`config.mk`:
```
export PLATFORM = asap7
export DESIGN_NAME = cascade_timer_ctrl
export DESIGN_NICKNAME = d
export VERILOG_FILES = /design/src/rtl/cascade_timer_pkg.sv /design/src/rtl/timer_stage.sv /design/src/rtl/cascade_timer_ctrl.sv
export SDC_FILE = /design/constraint.sdc
export NUM_CORES = 1
export LEC_CHECK = 0
export ABC_AREA = 1
export BUFFER_PORTS_ARGS = -buffer_cell BUFx3_ASAP7_75t_R
export CORE_MARGIN = 1.5
export CORE_UTILIZATION = 45
export CORNER = BC
export DETAILED_ROUTE_END_ITERATION = 7
export HOLD_SLACK_MARGIN = 12.0
export PLACE_DENSITY = 0.76
export SYNTH_ARGS = -nofsm -noshare
export SYNTH_HDL_FRONTEND = slang
export SYNTH_SLANG_ARGS = --single-unit
export TNS_END_PERCENT = 1
```
`constraint.sdc`:
```
# times in ps, capacitances in fF
create_clock -name clock -period 281 [get_ports clock]
set_clock_uncertainty 10 [all_clocks]
set_input_delay 42.15 -clock clock [delete_from_list [all_inputs] [get_ports clock]]
set_output_delay 42.15 -clock clock [all_outputs]
set_load 3 [all_outputs]
```
`src/rtl/cascade_timer_pkg.sv`:
```
`default_nettype none
// ============================================================================
//  Module      : cascade_timer_pkg
//  Description : Shared types and default widths for the cascaded timer.
//  Revision    : 1.0 - initial release
// ============================================================================
package cascade_timer_pkg;

    localparam int PRE_W_DEF = 5;
    localparam int CNT_W_DEF = 5;

    typedef enum logic [1:0] {
        OP_LOAD  = 2'b00,
        OP_START = 2'b01,
        OP_STOP  = 2'b10,
        OP_CLEAR = 2'b11
    } cmd_op_e;

    typedef enum logic [2:0] {
        ST_IDLE   = 3'd0,
        ST_ARM    = 3'd1,
        ST_RUN    = 3'd2,
        ST_PAUSED = 3'd3,
        ST_DONE   = 3'd4
    } state_e;

endpackage
`default_nettype wire

```
`src/rtl/timer_stage.sv`:
```
`default_nettype none
// ============================================================================
//  Module      : timer_stage
//  Description : Wrap counter: counts enabled cycles from 0 up to limit, then
//                wraps to 0; wrap is the combinational wrap-this-cycle flag.
//  Revision    : 1.0 - initial release
// ============================================================================
module timer_stage
    import cascade_timer_pkg::*;
#(
    parameter int W = CNT_W_DEF
) (
    input  logic         clock,
    input  logic         reset,
    input  logic         enable,
    input  logic         clear,
    input  logic [W-1:0] limit,
    output logic [W-1:0] value,
    output logic         wrap
);

    logic [W-1:0] r_value;

    // Equality compare only: the counter can never run past its limit.
    assign wrap  = enable && (r_value == limit);
    assign value = r_value;

    always_ff @(posedge clock or negedge reset) begin
        if (!reset) begin
            r_value <= '0;
        end else if (clear) begin
            r_value <= '0;
        end else if (enable) begin
            r_value <= wrap ? '0 : r_value + 1'b1;
        end
    end

endmodule
`default_nettype wire

```
`src/rtl/cascade_timer_ctrl.sv`:
```
`default_nettype none
// ============================================================================
//  Module      : cascade_timer_ctrl
//  Description : Command-driven controller for a prescaler + period counter
//                cascade producing tick / expire pulses, one-shot or periodic.
//  Revision    : 1.0 - initial release
// ============================================================================
module cascade_timer_ctrl
    import cascade_timer_pkg::*;
#(
    parameter int PRE_W = PRE_W_DEF,
    parameter int CNT_W = CNT_W_DEF
) (
    input  logic             clock,
    input  logic             reset,
    input  logic             cmd_valid,
    output logic             cmd_ready,
    input  logic [1:0]       cmd_op,
    input  logic [PRE_W-1:0] cmd_prescale,
    input  logic [CNT_W-1:0] cmd_period,
    input  logic             cmd_oneshot,
    output logic             cmd_err,
    output logic             tick,
    output logic             expire,
    output logic [CNT_W-1:0] count,
    output logic             busy
);

    state_e           r_state;
    logic [PRE_W-1:0] r_prescale;
    logic [CNT_W-1:0] r_period;
    logic             r_oneshot;
    logic             r_tick;
    logic             r_expire;
    logic             r_cmd_err;

    cmd_op_e          w_op;
    logic             w_accept;
    logic             w_step;
    logic             w_clr;
    logic             w_pre_wrap;
    logic             w_main_wrap;
    logic             w_oneshot_end;
    logic [PRE_W-1:0] w_pre_cnt_unused;
    logic [CNT_W-1:0] w_count;

    assign w_op     = cmd_op_e'(cmd_op);
    assign w_accept = cmd_valid && cmd_ready;

    // The RUN step only yields to CLEAR; illegal LOAD/START and STOP still step.
    assign w_step = (r_state == ST_RUN) && !(w_accept && (w_op == OP_CLEAR));

    assign w_clr = w_accept &&
                   ((w_op == OP_CLEAR) ||
                    ((w_op == OP_LOAD)  && (r_state != ST_RUN)) ||
                    ((w_op == OP_START) && ((r_state == ST_IDLE) || (r_state == ST_DONE))));

    assign w_oneshot_end = w_main_wrap && r_oneshot;

    timer_stage #(.W(PRE_W)) u_prescaler (
        .clock  (clock),
        .reset  (reset),
        .enable (w_step),
        .clear  (w_clr),
        .limit  (r_prescale),
        .value  (w_pre_cnt_unused),
        .wrap   (w_pre_wrap)
    );

    timer_stage #(.W(CNT_W)) u_main (
        .clock  (clock),
        .reset  (reset),
        .enable (w_pre_wrap),
        .clear  (w_clr),
        .limit  (r_period),
        .value  (w_count),
        .wrap   (w_main_wrap)
    );

    always_ff @(posedge clock or negedge reset) begin
        if (!reset) begin
            r_state    <= ST_IDLE;
            r_prescale <= '0;
            r_period   <= '0;
            r_oneshot  <= 1'b0;
            r_tick     <= 1'b0;
            r_expire   <= 1'b0;
            r_cmd_err  <= 1'b0;
        end else begin
            r_tick    <= w_pre_wrap;
            r_expire  <= w_main_wrap;
            r_cmd_err <= 1'b0;

            case (r_state)
                ST_ARM:  r_state <= ST_RUN;
                ST_RUN:  if (w_oneshot_end) r_state <= ST_DONE;
                default: ;
            endcase

            if (w_accept) begin
                unique case (w_op)
                    OP_CLEAR: r_state <= ST_IDLE;
                    OP_LOAD: begin
                        if (r_state == ST_RUN) begin
                            r_cmd_err <= 1'b1;
                        end else begin
                            r_prescale <= cmd_prescale;
                            r_period   <= cmd_period;
                            r_oneshot  <= cmd_oneshot;
                            r_state    <= ST_IDLE;
                        end
                    end
                    OP_START: begin
                        if (r_state == ST_RUN) r_cmd_err <= 1'b1;
                        else                   r_state   <= ST_ARM;
                    end
                    OP_STOP: begin
                        // A one-shot finishing on this edge wins over the pause.
                        if (r_state == ST_RUN) begin
                            if (!w_oneshot_end) r_state <= ST_PAUSED;
                        end else begin
                            r_cmd_err <= 1'b1;
                        end
                    end
                endcase
            end
        end
    end

    assign cmd_ready = (r_state != ST_ARM);
    assign busy      = (r_state == ST_ARM) || (r_state == ST_RUN);
    assign cmd_err   = r_cmd_err;
    assign tick      = r_tick;
    assign expire    = r_expire;
    assign count     = w_count;

endmodule
`default_nettype wire
```
==> metrics.md <==
| Metric | Value |
|---|---|
| Drt wl/cell | `1.21 um` |
| Max-slew violations | `0` |
| Power per cell area | `25800 mW/mm2` |
| I/O Buffers | `25` |
| Synth warnings | `1` |
| Status | `complete, no violations` |
| Largest net degree at the start of global routing | `28` |
| IO Count | `26` |
| Number of global-route vias before repair | `1398` |
| #FFs+latches synth | `27` |
| Reg clk slew, reported paths | `35 ps` |
| Tmin final | `245 ps` |
| Final wirelength | `349 um` |
| Reg-to-reg slack, setup | `36 ps` |
| Register area share after synthesis | `44.6%` |
| Final ANT Viol Nets | `0` |
| FFs w/ async S/R, synth | `100%` |
| Dominant cells by area after synthesis | `DFFASRHQNx1, AO21x1, NOR2x1, XNOR2x2, INVx1` |
| Post-CTS Setup Repair Bufs | `0` |
| First-pass GRT wire length | `592 um` |
| Vias per cell | `5.24` |
| Reg2reg start | `r_state[0]$_DFF_PN0_` |
| NumNets Final | `254` |
| H-Tree Depth | `1` |
| Worst reg2reg path depth | `8` |
| Max-slew headroom | `72.8%` |
| Worst Hold Endpoint | `r_period[0]$_DFFE_PN0P_` |
| Synthesized area per cell | `0.138 um2` |
| Max FO, Critical Path | `10` |
| Post-synth top area cell | `DFFASRHQNx1` |
| First drt pass iteration count | `4` |
| Startpoint Class | `flop` |
| Pleak | `14.5 nW` |
| Post_cts resized | `0` |
| Multi-input gate area | `11.2 um2` |
| N_diodes | `0` |
| Die height | `10.1 um` |
| Capture point of the worst reg-to-reg path | `u_main.value[2]$_DFFE_PN0P_` |
| Layout Area Growth over Synthesis | `27.5%` |
| Fin. Hold Viols | `0` |
| Actual slew at the worst max-slew pin | `87.0 ps` |
| Core area | `50.0 um2` |
| Placed cells | `267` |
| WS Path Type | `flop to flop` |
| M2 Routed Length | `150 um` |
| CP Capture Type | `flop` |
| Share of cells above drive strength 1 | `34.6%` |
| Placement Rows | `26` |
| DR vias | `1513` |
| Total gr overflow | `0` |
| Routed wl M3 | `159 um` |
| Gr usage total | `4.45%` |
| Die X | `10.1 um` |
| M4 wire length | `27 um` |
| Final Setup Violations | `0` |
| FMAX | `4070 MHz` |
| Most frequent cell after synthesis | `DFFASRHQNx1` |
| Die area | `103 um2` |
| Clock sinks | `27` |
| Seq. cell area | `10.2 um2` |
| Max-capacitance violation count | `0` |
| Initial core utilization | `45.9%` |
| Period utilization | `87.3%` |
| RSZ-0062 raised after global routing | `no` |
| GP Congestion | `0.499` |
| Share of the synthesized area in the top cell type | `44.6%` |
| Total negative slack | `0 ps` |
| Post-Layout Cell Count | `289` |
| Root buffer cell | `BUFx2` |
| Worst Path Arrival | `262 ps` |
| DRC viols | `0` |
| Clk buf depth | `2` |
| Worst-Skew Late Latency | `38 ps` |
| Hold_ws | `13.4 ps` |
| WP data required | `297 ps` |
| Worst hold path stage count | `3` |
| DRT iter0 DRCs | `28` |
| HP Class | `input pin to flop` |
| Worst vdd ir | `0.00476 V` |
| Cell variety after synth | `23` |
| CTS tree | `built` |
| Dpl hpwl | `279 um` |
| TritonCTS Buffers | `3` |
| Mapped Area | `22.9 um2` |
| Min-delay src | `cmd_period[0]` |
| Cells after Synth | `166` |
| Fillers | `244` |
| Primary FF master, synth | `DFFASRHQNx1` |
| Synth cell count leaders | `DFFASRHQNx1, INVx1, AO21x1, NOR2x1, NAND2x1` |
[layout by cell type (no fill, tap or decap)]
master | Yosys | layout
INVx2 | 2 | 2
NOR2x2 | 2 | 2
XNOR2x2 | 7 | 7
BUFx3 | 1 | 26
AND3x1 | 5 | 5
INVx4 | 0 | 1
NAND2x1 | 12 | 12
OA21x2 | 3 | 3
INVx1 | 25 | 25
TIEHIx1 | 1 | 27
AND4x2 | 1 | 1
NOR2x1 | 22 | 22
OAI21x1 | 4 | 4
BUFx2 | 2 | 21
OR3x1 | 1 | 1
AO22x2 | 1 | 1
XOR2x2 | 6 | 6
AOI22x1 | 1 | 1
NOR3x1 | 2 | 2
AOI21x1 | 5 | 5
AND2x2 | 10 | 10
AO21x1 | 24 | 24
DFFASRHQNx1 | 27 | 27
NAND2x2 | 2 | 2
[worst max-delay path, cell delays in order (launching register included)]
cell and delay (ps):
DFFASRHQNx1 53, INVx1 13, OR3x1 40, AOI21x1 20, NAND2x1 23, NAND2x2 32
NAND2x2 12, AOI21x1 10, OA21x2 17
[registers in the layout (all words and copies together) (netlist names)]
signal             cells
r_period               5
r_prescale             5
u_main.value           5
u_prescaler.value      5
r_state                3
cmd_err                1
expire                 1
r_oneshot              1
tick                   1
[how the worst max path moves through the flow]
stage / from / to / slack, ps / depth (start not counted)
final: r_state[0]$_DFF_PN0_ / u_main.value[2]$_DFFE_PN0P_ / 36 / 8
after global routing: r_state[0]$_DFF_PN0_ / u_main.value[2]$_DFFE_PN0P_ / 29 / 8
after CTS: r_state[0]$_DFF_PN0_ / u_main.value[2]$_DFFE_PN0P_ / 37 / 8
after detailed placement: r_state[0]$_DFF_PN0_ / u_main.value[2]$_DFFE_PN0P_ / 41 / 8
after global placement: r_state[0]$_DFF_PN0_ / u_main.value[2]$_DFFE_PN0P_ / 46 / 8
after floorplan: r_state[2]$_DFF_PN0_ / u_prescaler.value[1]$_DFFE_PN0P_ / 53 / 9
[timing repair]
item | CTS | global route
setup endpoints to repair | 0 | 0
hold buffers | 14 | 4
endpoints found under the hold margin | 39 | 4
[area by class of cell]
cell class | instances | share of cell area, %
Multi-Input combinational cell | 108 | 38.4
Clock inverter | 1 | 0.299
Sequential cell | 27 | 35.0
Tie cell | 27 | 4.04
Clock buffer | 3 | 0.747
Inverter | 27 | 4.14
Tap cell | 52 | 5.18
Timing Repair Buffer | 44 | 12.3
[where the power goes]
group	switching [mW]	total, mW	internal [mW]	leakage (nW)
Combinational	0.190	0.417	0.228	11.3
Clock	0.0453	0.0626	0.0173	0.196
Sequential	0.0644	0.274	0.210	2.94
[stage by stage]
step	worst slack [ps]	util (%)	instance area (um2)	power, mW
6_report	35.6	58.5	29.3	0.754
5_1_grt	28.5	58.5	29.3	0.782
4_1_cts	36.6	57.9	29.0	0.758
3_5_place_dp	41.1	55.2	27.6	0.693
3_3_place_gp	45.9	55.2	27.6	0.690
2_1_floorplan	53.1	-	24.1	0.632
[layer usage]
| layer | global-route usage (%) | vias up | part of all wire [%] |
|---|---|---|---|
| M1 | - | 631 | - |
| M6 | 0 | 0 | 0 |
| M2 | 10.3 | 811 | 43 |
| M3 | 8.57 | 58 | 46 |
| M5 | 1.67 | 0 | 3.4 |
| M4 | 1.13 | 13 | 7.7 |
| M7 | 0 | - | 0 |
[kinds of logic after synthesis]
kind of cell           Yosys count  synth area share, %
AO/OA/AOI/OAI                   38                 16.3
XOR/XNOR                        13                 9.09
buffers and inverters           30                 6.29
flip-flops                      27                 44.6
other                            1                0.191
AND/OR/NAND/NOR                 57                 23.5
Power figures use the tool's default switching activity.
